**src/rtl/uart_pkg.sv**
```systemverilog
// Shared UART definitions: receiver state encoding, oversample ratio and the
// baud divisor table used by both the transmitter and the receiver.
package uart_pkg;

    localparam int OVERSAMPLE = 16;
    localparam int DIV_W      = 10;

    typedef enum logic [2:0] {
        IDLE,
        START,
        DATA,
        PARITY,
        STOP,
        BREAK
    } uart_rx_state_e;

    // Clock cycles per oversample tick at 100 MHz: 9600, 19200, 38400, 115200 baud.
    function automatic logic [DIV_W-1:0] baud_div(input logic [1:0] baud_sel);
        case (baud_sel)
            2'd0:    return 10'd651;
            2'd1:    return 10'd326;
            2'd2:    return 10'd163;
            default: return 10'd54;
        endcase
    endfunction

endpackage

```
**src/rtl/uart_rx_tick_gen.sv**
```systemverilog
// Oversample tick generator: one-cycle tick every baud_div(baud_sel) clocks,
// with a synchronous clear so ticks can be re-phased to a start edge.
module uart_rx_tick_gen (
    input  logic       clk,
    input  logic       rst,
    input  logic       clr,
    input  logic [1:0] baud_sel,
    output logic       tick
);
    import uart_pkg::*;

    logic [DIV_W-1:0] cnt;
    logic [DIV_W-1:0] div_m1;

    assign div_m1 = baud_div(baud_sel) - DIV_W'(1);
    assign tick   = (cnt == div_m1);

    always_ff @(posedge clk or negedge rst) begin
        if (!rst)              cnt <= '0;
        else if (clr || tick)  cnt <= '0;
        else                   cnt <= cnt + 1'b1;
    end

endmodule

```
**src/rtl/uart_rx_oversampled.sv**
```systemverilog
// UART receiver: 16x oversampling, 3-sample majority vote, 8N1/8E1/8O1 framing,
// one-entry valid/ready holding register with parity, framing and overrun flags.
module uart_rx_oversampled #(
    parameter int DATA_BITS  = 8,
    parameter int OVERSAMPLE = uart_pkg::OVERSAMPLE
) (
    input  logic                 clk,
    input  logic                 rst,
    input  logic [1:0]           baud_sel,
    input  logic                 parity_en,
    input  logic                 parity_odd,
    input  logic                 rx_serial,
    output logic [DATA_BITS-1:0] rx_byte,
    output logic                 rx_valid,
    input  logic                 rx_ready,
    output logic                 rx_bussy,
    output logic                 rx_tick,
    output logic                 rx_error,
    output logic                 rx_parity_err,
    output logic                 rx_overrun
);
    import uart_pkg::*;

    localparam int SW = $clog2(OVERSAMPLE);
    localparam int BW = $clog2(DATA_BITS + 1);
    // Vote window is the three samples around mid-bit (7/8/9 at 16x).
    localparam logic [SW-1:0] S_A    = SW'(OVERSAMPLE / 2 - 1);
    localparam logic [SW-1:0] S_B    = SW'(OVERSAMPLE / 2);
    localparam logic [SW-1:0] S_MID  = SW'(OVERSAMPLE / 2 + 1);
    localparam logic [SW-1:0] S_LAST = SW'(OVERSAMPLE - 1);

    uart_rx_state_e state, next;

    logic                 sync1, sync2, line_q;
    logic                 fall, start_det, mid_tick, end_tick, maj;
    logic                 complete, frame_err;
    logic [SW-1:0]        samp;
    logic                 v_a, v_b;
    logic [1:0]           baud_q;
    logic                 pen_q, podd_q, perr_q;
    logic [BW-1:0]        bit_cnt;
    logic [DATA_BITS-1:0] shreg;

    always_ff @(posedge clk or negedge rst) begin
        if (!rst) begin
            sync1  <= 1'b1;
            sync2  <= 1'b1;
            line_q <= 1'b1;
        end else begin
            sync1  <= rx_serial;
            sync2  <= sync1;
            line_q <= sync2;
        end
    end

    assign fall      = line_q & ~sync2;
    assign start_det = (state == IDLE) && fall;
    assign mid_tick  = rx_tick && (samp == S_MID);
    assign end_tick  = rx_tick && (samp == S_LAST);
    assign maj       = (v_a & v_b) | (v_a & sync2) | (v_b & sync2);
    assign rx_bussy  = (state != IDLE);

    uart_rx_tick_gen u_tick (
        .clk      (clk),
        .rst      (rst),
        .clr      (start_det),
        .baud_sel (baud_q),
        .tick     (rx_tick)
    );

    always_ff @(posedge clk or negedge rst) begin
        if (!rst) state <= IDLE;
        else      state <= next;
    end

    always_comb begin
        next      = state;
        complete  = 1'b0;
        frame_err = 1'b0;
        unique case (state)
            IDLE:   if (fall) next = START;
            START: begin
                if (mid_tick && maj) next = IDLE;
                else if (end_tick)   next = DATA;
            end
            DATA:   if (end_tick && bit_cnt == BW'(DATA_BITS)) next = pen_q ? PARITY : STOP;
            PARITY: if (end_tick) next = STOP;
            STOP: begin
                if (mid_tick) begin
                    if (maj) begin
                        next     = IDLE;
                        complete = 1'b1;
                    end else begin
                        next      = BREAK;
                        frame_err = 1'b1;
                    end
                end
            end
            BREAK:  if (sync2) next = IDLE;
            default: next = IDLE;
        endcase
    end

    // Sample index, vote samples and per-frame configuration.
    always_ff @(posedge clk or negedge rst) begin
        if (!rst) begin
            samp    <= '0;
            v_a     <= 1'b1;
            v_b     <= 1'b1;
            baud_q  <= 2'd0;
            pen_q   <= 1'b0;
            podd_q  <= 1'b0;
            perr_q  <= 1'b0;
            bit_cnt <= '0;
            shreg   <= '0;
        end else if (start_det) begin
            samp    <= '0;
            baud_q  <= baud_sel;
            pen_q   <= parity_en;
            podd_q  <= parity_odd;
            perr_q  <= 1'b0;
            bit_cnt <= '0;
        end else if (rx_tick) begin
            samp <= samp + 1'b1;
            if (samp == S_A) v_a <= sync2;
            if (samp == S_B) v_b <= sync2;
            if (mid_tick && state == DATA) begin
                shreg   <= {maj, shreg[DATA_BITS-1:1]};
                bit_cnt <= bit_cnt + 1'b1;
            end
            if (mid_tick && state == PARITY) perr_q <= maj ^ (^shreg) ^ podd_q;
        end
    end

    always_ff @(posedge clk or negedge rst) begin
        if (!rst) begin
            rx_byte       <= '0;
            rx_valid      <= 1'b0;
            rx_parity_err <= 1'b0;
            rx_error      <= 1'b0;
            rx_overrun    <= 1'b0;
        end else begin
            rx_error   <= frame_err;
            rx_overrun <= 1'b0;
            if (complete) begin
                if (!rx_valid || rx_ready) begin
                    rx_byte       <= shreg;
                    rx_parity_err <= perr_q;
                    rx_valid      <= 1'b1;
                end else begin
                    rx_overrun <= 1'b1;
                end
            end else if (rx_valid && rx_ready) begin
                rx_valid <= 1'b0;
            end
        end
    end

endmodule

```
**config.mk**
```make
export PLATFORM = asap7
export DESIGN_NAME = uart_rx_oversampled
export DESIGN_NICKNAME = d
export VERILOG_FILES = /design/src/rtl/uart_pkg.sv /design/src/rtl/uart_rx_tick_gen.sv /design/src/rtl/uart_rx_oversampled.sv
export SDC_FILE = /design/constraint.sdc
export NUM_CORES = 1
export LEC_CHECK = 0
export BUFFER_PORTS_ARGS = -buffer_cell BUFx4_ASAP7_75t_R
export CAP_MARGIN = 40
export CORE_AREA = 1 1 11.7 9.2
export CORNER = TC
export DETAILED_ROUTE_END_ITERATION = 10
export DIE_AREA = 0 0 12.7 10.2
export GPL_ROUTABILITY_DRIVEN = 0
export GPL_TIMING_DRIVEN = 0
export PLACE_DENSITY_LB_ADDON = 0.1
export SYNTH_ARGS = -nofsm -noshare
export SYNTH_HDL_FRONTEND = slang
export SYNTH_SLANG_ARGS = --single-unit
```
**constraint.sdc**
```tcl
# times in ps, capacitances in fF
create_clock -name clk -period 400 [get_ports clk]
set_clock_uncertainty 5 [all_clocks]
set_input_delay 20 -clock clk [delete_from_list [all_inputs] [get_ports clk]]
set_output_delay 20 -clock clk [all_outputs]
set_load 5 [all_outputs]
```
==> flow_summary.toml, run 1 <==
[clock_tree]
cts-buffers-inserted = 5
htreeDepth = 2
clockBufferDepth = 2
cts_resized = 0
postCtsHoldBufs = 14
post-cts-setup-buffers = 0
clk_pin_slew_worst_paths_ps = 29
clock-root-buffer = "BUFx4"
cts_tree = "built"
cts_sinks = 51
clk_latency_ps = 59

[yosys]
ys.flop_type = "DFFASRHQNx1"
ys_top_cells_by_count = "DFFASRHQNx1 (51), INVx1 (36), AND2x2 (29), AND3x1 (19), AOI21x1 (19)"
yosys.area.top_type_share_pct = 48.6
syn_area_per_cell_sq_um = 0.148
ys_types = 32
yosysWarnings = 1
synth_most_common_cell = "DFFASRHQNx1"
yosys-top-cells-area = "DFFASRHQNx1 (49%), AND2x2 (6.4%), AOI21x1 (5.6%), AND3x1 (4.2%), XNOR2x2 (4.0%)"
syn-cell-area_sq_um = 39.7
ys_ff_latch = 51
seq_area_frac_synth_pct = 48.6
syn_inst = 269
synth-async-reset-ratio_pct = 100
yosys.area.top_type = "DFFASRHQNx1"

[sta]
tightest_slew_ps = 207
finalHoldViolations = 0
maxSlewHeadroom_pct = 35.4
rsz0062_at_grt = "no"
worst_slack_ps = 26.8
hold_ws_ps = 1.12
finalMaxSlewViolations = 0
fin_tns_setup_ps = 0
fin_crit_sh_pct = 93.3
setup_violations = 0
period_minus_slack_ps = 373
fmax_mhz = 2680

[grt]
grt_busiest_layer = "M2"
grt_util_m2_pct = 17.5
use_m3_pct = 11.5
grt_pass1_wl_um = 1090
grt_pass1_vias = 2295
grt_max_degree = 47
m4_usage_pct = 1.73
track_usage_pct = 6.60
grt.overflow.total = 0

[floorplan]
initial_core_util_pct = 46.1
pin_count = 22
die_y_um = 10.2
die_area_sq_um = 130
die_x_um = 12.7
core_area_sq_um = 86.2
rows = 30

[worst_setup_path]
worst_setup_path_start_kind = "flop"
regToRegSetupSlack_ps = 27
cp.required_ps = 435
criticalPathCategory = "flop to flop"
crit_fanout = 9
endpoint_kind = "flop"
arrival_ps = 408

[placed_design]
dpl.hpwl_um = 468
port_buffers = 21
dp_slack_ps = 25.6

[layout]
drive_gt1_share_pct = 31.8
diodes = 0
final_util_pct = 55.7
fin_nets = 369
syn_to_final_growth_pct = 20.7

[hold_path]
hold_path_class = "input port to async pin"

[flow_run]
max_cap_violations = 0

[routing]
via_count = 2582
via_per_inst = 6.12
drtPass1Iterations = 3
drt_iter0_markers = 61
post_drt_wl_per_cell_um = 1.56
wl_um = 657
ant_nets = 0
drc = 0

[power]
p_leak_nw = 37.5
p_per_area_nw_per_um2 = 9140
power.total_mw = 0.438
ir_drop_v = 0.00357

[outcome]
status = "complete, no violations"
cells by family after synthesis:
logic type               synth area share, %
AND/OR/NAND/NOR                         23.8
XOR/XNOR                                6.49
flip-flops                              48.6
AO/OA/AOI/OAI                           14.5
adder cells (fa/ha/maj)                0.330
buffers and inverters                   6.20
other                                  0.110
area by class of cell:
| type | instances | area (sq um) |
|---|---|---|
| Buffer | 10 | 0.889 |
| Inverter | 36 | 1.57 |
| Tap cell | 60 | 1.75 |
| Clock buffer | 8 | 1.12 |
| Timing Repair Buffer | 35 | 3.16 |
| Tie cell | 51 | 2.23 |
| Sequential cell | 51 | 19.3 |
| Multi-Input combinational cell | 171 | 17.9 |
| Fill cell | 484 | 38.2 |
where the power goes:
group,leakage [nW],internal [mW],switching (mW)
Combinational,27.7,0.0894,0.0848
Sequential,8.27,0.138,0.0247
Clock,1.52,0.0541,0.0474
Total,37.5,0.282,0.157
cells in the final DEF (no fill, tap or decap), types with 3 or more instances in the layout:
cell type | Yosys | routed
NAND2x1 | 13 | 13
BUFx4 | 0 | 26
AOI21x1 | 19 | 19
OR3x1 | 13 | 13
INVx1 | 36 | 36
OAI21x1 | 6 | 6
AND3x1 | 19 | 19
OA211x2 | 4 | 4
BUFx2 | 7 | 21
DFFASRHQNx1 | 51 | 51
NOR2x1 | 7 | 7
OR2x2 | 5 | 5
OR5x1 | 3 | 3
OA21x2 | 3 | 3
OR4x1 | 11 | 11
XNOR2x2 | 10 | 10
AND2x2 | 29 | 29
TIEHIx1 | 1 | 51
AO21x1 | 10 | 10
BUFx10 | 0 | 3
XOR2x2 | 5 | 5
per-layer routing:
metal	vias up	routed length [um]
M3	91	291
M4	19	31
M1	1024	-
M7	-	0
M6	0	0
M5	0	17
M2	1448	317
metrics by stage:
step	area [sq um]	cells
finish	48.0	422
CTS	48.0	422
global placement	45.8	400
global route	48.0	422
detailed placement	45.8	400
floorplan	41.9	319
registers in the layout, summed over array words and instances, names as in the netlist:
signal         flops
bit_cnt            4
rx_byte            8
samp               4
perr_q             1
u_tick.cnt        10
rx_valid           1
rx_parity_err      1
baud_q             2
line_q             1
v_a                1
shreg              8
sync1              1
rx_error           1
v_b                1
sync2              1
pen_q              1
rx_overrun         1
podd_q             1
state              3
path summary, 6_finish.rpt:
path | from | endpoint | cells after the start
worst max-delay path | u_tick.cnt[0] | rx_byte[5] | 8
worst min-delay path | rst | line_q | 4
worst max register to register | u_tick.cnt[0] | rx_byte[5] | 8
worst min register to register | sync1 | sync2 | 1
max in group asynchronous | rst | shreg[6] | 5
min in group clk | rx_ready | rx_valid | 4
worst max-delay path, cell delays in order (launching register included):
cell	delay [ps]
DFFASRHQNx1	79
INVx1	20
OA22x2	29
OR4x1	47
OR4x1	55
OR5x1	50
BUFx2	31
AND2x2	27
AOI21x1	11
(Power assumes the default switching activity.)
==> run 2: changes to the inputs <==
Settings changed: CORE_AREA 1 1 11.7 9.2 to 1 1 14 7.8, DIE_AREA 0 0 12.7 10.2 to 0 0 15 8.8, MAX_ROUTING_LAYER from default to M5.
Clock period 400 ps to 320 ps, I/O delays scaled along.
==> run 2 against run 1 <==
Effect of this change: critical path depth grew 1; final area rose by 6.5%; critical path type unchanged; critical endpoint is now rx_byte[0]; sequential cell count unchanged; the run now ends with setup timing unresolved.
==> flow_summary.toml, run 2 (synthesis results as in run 1) <==
[sta]
setup_violations = 28
worst_slack_ps = -28.5
period_minus_slack_ps = 349
fmax_mhz = 2870
tightest_slew_ps = 211
finalMaxSlewViolations = 0
fin_crit_sh_pct = 109
finalHoldViolations = 0
rsz0062_at_grt = "yes"
maxSlewHeadroom_pct = 34.1

[worst_setup_path]
cp.required_ps = 356
crit_fanout = 9
worst_setup_path_start_kind = "flop"
criticalPathCategory = "flop to flop"
endpoint_kind = "flop"
cpMaxStageDelayCell = "DFFASRHQNx1"
path_cells = "BUFx6f > OR2x2 > OR4x1 > AND3x2 > OR4x1 > OR5x1 > BUFx6f > AND2x4 > AOI21x1"
worst_path_largest_cell_delay_ps = 64
arrival_ps = 384

[floorplan]
initial_core_util_pct = 47.3
pin_count = 22
rows = 24
core_area_sq_um = 84.0
die_x_um = 15
die_area_sq_um = 132
die_y_um = 8.80

[power]
ir_drop_v = 0.00368
p_leak_nw = 45.5
p_per_area_nw_per_um2 = 11200
power.total_mw = 0.571

[clock_tree]
htreeDepth = 2
clk_latency_ps = 58
clock-root-buffer = "BUFx4"
cts_tree = "built"
clk_pin_slew_worst_paths_ps = 26
cts-buffers-inserted = 5
clockBufferDepth = 2
cts_sinks = 51

[placed_design]
dp_cells = 388
dpl.hpwl_um = 476
placed_area_sq_um = 46.1
port_buffers = 21
dp_slack_ps = -34.2

[routing]
drc = 0
via_count = 2732
ant_nets = 0
drt_iter0_markers = 98
post_drt_wl_per_cell_um = 1.62
wl_m4_um = 40
dr.max_layer_used = "M5"
m3WireLength_um = 355
drtPass1Iterations = 3
via_per_inst = 6.29
wl_m2_um = 294
wl_um = 702

[layout]
drive_gt1_share_pct = 37.3
largest_reg_flops = 10
largestRegisters = "u_tick.cnt x10, rx_byte x8, shreg x8"
final_cells = 434
fin_nets = 393
syn_to_final_growth_pct = 28.6
seqCellArea_sq_um = 19.3
fill_cells = 453
top_register = "u_tick.cnt"
finalInstanceArea_sq_um = 51.1
layout_common_cells = "DFFASRHQNx1 (51), TIEHIx1 (51), INVx1 (33)"
multi_input_area_sq_um = 19.0
diodes = 0
final_util_pct = 60.9

[grt]
grt_pass1_wl_um = 1170
track_usage_pct = 8.92
grt_max_degree = 47
grt.overflow.total = 0
grt_pass1_vias = 2595

[outcome]
status = "finished, violations left"
violations = "setup timing"

[flow_run]
max_cap_violations = 0

[hold_path]
hold_path_class = "input port to flop"
-- run 2: final timing paths --
path | startpoint | end | slack [ps] | cells past startpoint
hold reg to reg | sync1 | sync2 | 42 | 1
hold / removal | rx_serial | sync1 | 9 | 4
max in group asynchronous | rst | samp[2] | 205 | 5
setup / recovery | u_tick.cnt[8] | rx_byte[0] | -29 | 9
min in group asynchronous | rst | line_q | 21 | 5
setup reg to reg | u_tick.cnt[8] | rx_byte[0] | -29 | 9
-- run 2: timing repair --
action                                 4_1_cts  5_1_grt
resized for setup                           17        7
cloned                                       1        0
endpoints found under the hold margin       58        0
setup buffers                               13        8
setup endpoints to repair                   30       32
hold buffers                                16        0
pin swaps                                    8        5
-- run 2: per-stage QoR --
step,hold slack (ps),TNS (ps)
2_1_floorplan,-15.7,-168
3_3_place_gp,23.6,-631
3_5_place_dp,23.6,-673
4_1_cts,7.22,-426
5_1_grt,5.75,-591
6_report,8.60,-399
-- run 2: final cells by class --
type / instances / share of cell area, %
repair buffers: 59 / 10.6
tie cells: 51 / 4.37
inverters: 36 / 3.17
flip-flops and latches: 51 / 37.8
multi-input cells: 171 / 37.2
clock buffers: 8 / 1.83
plain buffers: 10 / 2.28
well taps: 48 / 2.74
-- run 2: worst max-delay path, delay by kind of cell (launching register included) --
| family | cells | cell delay, ps |
|---|---|---|
| buf+inv | 2 | 48 |
| simple gates | 6 | 199 |
| compound gates | 1 | 11 |
| flops | 1 | 64 |
-- run 2: where the power goes --
part	total, mW	internal [mW]	switching [mW]
registers	0.198	0.173	0.0243
logic	0.263	0.139	0.124
clock network	0.110	0.0524	0.0579
total	0.571	0.365	0.206
-- run 2: metal layers --
metal | track usage, % | up-vias
M1 | - | 1072
M2 | 15.7 | 1546
M3 | 14.0 | 96
M4 | 2.12 | 18
M5 | 1.51 | 0
M6 | - | 0
M7 | - | -
==> run 3: changes to the inputs <==
--- a/config.mk
+++ b/config.mk
@@ -17,2 +17,3 @@
 export PLACE_DENSITY_LB_ADDON = 0.1
+export SETUP_SLACK_MARGIN = 50.0
 export SYNTH_ARGS = -nofsm -noshare
==> constraint.sdc (replaced) <==
# times in ps, capacitances in fF
create_clock -name clk -period 420 [get_ports clk]
set_clock_uncertainty 5 [all_clocks]
set_input_delay 84 -clock clk [delete_from_list [all_inputs] [get_ports clk]]
set_output_delay 84 -clock clk [all_outputs]
set_load 5 [all_outputs]
==> run 3 against run 2 <==
Effect of this change: the run now ends clean; die area unchanged; power decreased by 27%; count of clock-buffer cells in the layout unchanged; global-route usage decreased by 0.48 points; final cell count decreased by 6.2%; combinational power decreased by 29%; routed wire length decreased by 7.4%; non-clock buffer count decreased by 27; worst setup slack improved by 57 ps; hold slack improved by 16 ps; first-iteration DRC count increased by 40%; critical endpoint is now rx_tick.
==> flow_summary.toml, run 3 (synthesis results as in run 1) <==
[outcome]
status = "complete, no violations"

[layout]
diodes = 0
layout_common_cells = "DFFASRHQNx1 (51), TIEHIx1 (51), INVx1 (34)"
final_cells = 407
syn_to_final_growth_pct = 19.8
top_register = "u_tick.cnt"
largest_reg_flops = 10
seqCellArea_sq_um = 19.3
fin_nets = 366
largestRegisters = "u_tick.cnt x10, rx_byte x8, shreg x8"
multi_input_area_sq_um = 18.0
drive_gt1_share_pct = 31.8
fill_cells = 448

[hold_path]
hold_path_class = "input port to flop"

[routing]
wl_um = 650
wl_m2_um = 275
m3WireLength_um = 317
ant_nets = 0
drt_iter0_markers = 137
via_count = 2540
drtPass1Iterations = 3
post_drt_wl_per_cell_um = 1.60
drc = 0
wl_m4_um = 42
via_per_inst = 6.24

[worst_setup_path]
cpMaxStageDelayCell = "DFFASRHQNx1"
criticalPathCategory = "flop to primary output"
endpoint_kind = "primary output"
worst_setup_path_start_kind = "flop"
arrival_ps = 302
cp.required_ps = 331
crit_fanout = 3
worst_path_largest_cell_delay_ps = 64
crit_top_cell = "BUFx6f"
path_cells = "BUFx6f > OR2x2 > OR4x1 > AND3x4 > OR3x1 > BUFx6f > INVx2 > BUFx6f"

[floorplan]
pin_count = 22
initial_core_util_pct = 47.3
die_x_um = 15
rows = 24
core_area_sq_um = 84.0
die_area_sq_um = 132
die_y_um = 8.80

[sta]
tightest_slew_ps = 149
period_minus_slack_ps = 391
maxSlewHeadroom_pct = 53.5
setup_violations = 0
fmax_mhz = 2560
finalHoldViolations = 0
rsz0062_at_grt = "yes"
fin_crit_sh_pct = 93.1
finalMaxSlewViolations = 0
fin_tns_setup_ps = 0

[placed_design]
dp_cells = 388
port_buffers = 21
dpl.hpwl_um = 459

[clock_tree]
cts-buffers-inserted = 5
clk_latency_ps = 59
cts_tree = "built"
htreeDepth = 2
postCtsHoldBufs = 0
clockBufferDepth = 2
clk_pin_slew_worst_paths_ps = 26
clock-root-buffer = "BUFx4"
cts_sinks = 51

[power]
p_per_area_nw_per_um2 = 8720
ir_drop_v = 0.00246
power.total_mw = 0.415
p_leak_nw = 38.6

[grt]
grt_max_degree = 52
grt_pass1_wl_um = 1110
grt.overflow.total = 0
track_usage_pct = 8.43
grt_pass1_vias = 2426

[flow_run]
max_cap_violations = 0
-- run 3: cell types whose count changed in the layout (fill, tap and decap cells not counted), sizes merged --
cell  before  now
BUF       77   50
-- run 3: per-layer routing --
metal  track usage (%)  part of all wire, %  up-vias
M1                   -                    -     1019
M2                14.7                   42     1405
M3                12.9                   49       99
M4                2.42                  6.5       17
M5                1.71                  2.3        0
M6                   -                    0        0
M7                   -                    0        -
-- run 3: critical path: cells and delay by family, from the launching register on --
kind,cells,cell delay (ps)
simple gates,4,113
buf+inv,4,66
flops,1,64
-- run 3: path summary, 6_finish.rpt --
kind	start	end	slack, ps	cells past startpoint
worst max register to register	u_tick.cnt[8]	rx_byte[7]	52	10
max in group asynchronous	rst	sync1	297	1
min in group asynchronous	rst	rx_byte[4]	32	1
worst max-delay path	u_tick.cnt[8]	rx_tick	29	8
worst min register to register	sync1	sync2	41	1
worst min-delay path	rx_serial	sync1	25	1
-- run 3: repair_timing --
item,CTS,global route
resized for setup,6,2
pin swaps,4,4
setup buffers,8,3
endpoints found under the setup margin,10,20
-- run 3: metrics by stage --
stage	hold slack, ps	util, %	setup slack [ps]	area (sq um)
floorplan	41.6	-	70.2	41.9
global placement	42.3	54.1	46.8	45.5
detailed placement	42.6	54.1	43.3	45.5
CTS	24.2	56.3	25.1	47.3
global route	21.5	56.7	20.9	47.6
finish	25.1	56.7	28.8	47.6
-- run 3: area by class of cell --
class	count	share of cell area [%]
timing repair buffer	32	6.62
tap	48	2.94
inverter	36	3.37
tie	51	4.69
buffer	10	2.14
multi-input combinational	171	37.8
sequential	51	40.6
clock buffer	8	1.81
-- run 3: report_power, final --
| group | leakage, nW | switching, mW | total, mW | internal, mW |
|---|---|---|---|---|
| sequential | 8.27 | 0.0182 | 0.150 | 0.132 |
| clock | 1.04 | 0.0431 | 0.0794 | 0.0363 |
| combinational | 29.3 | 0.0890 | 0.186 | 0.0969 |
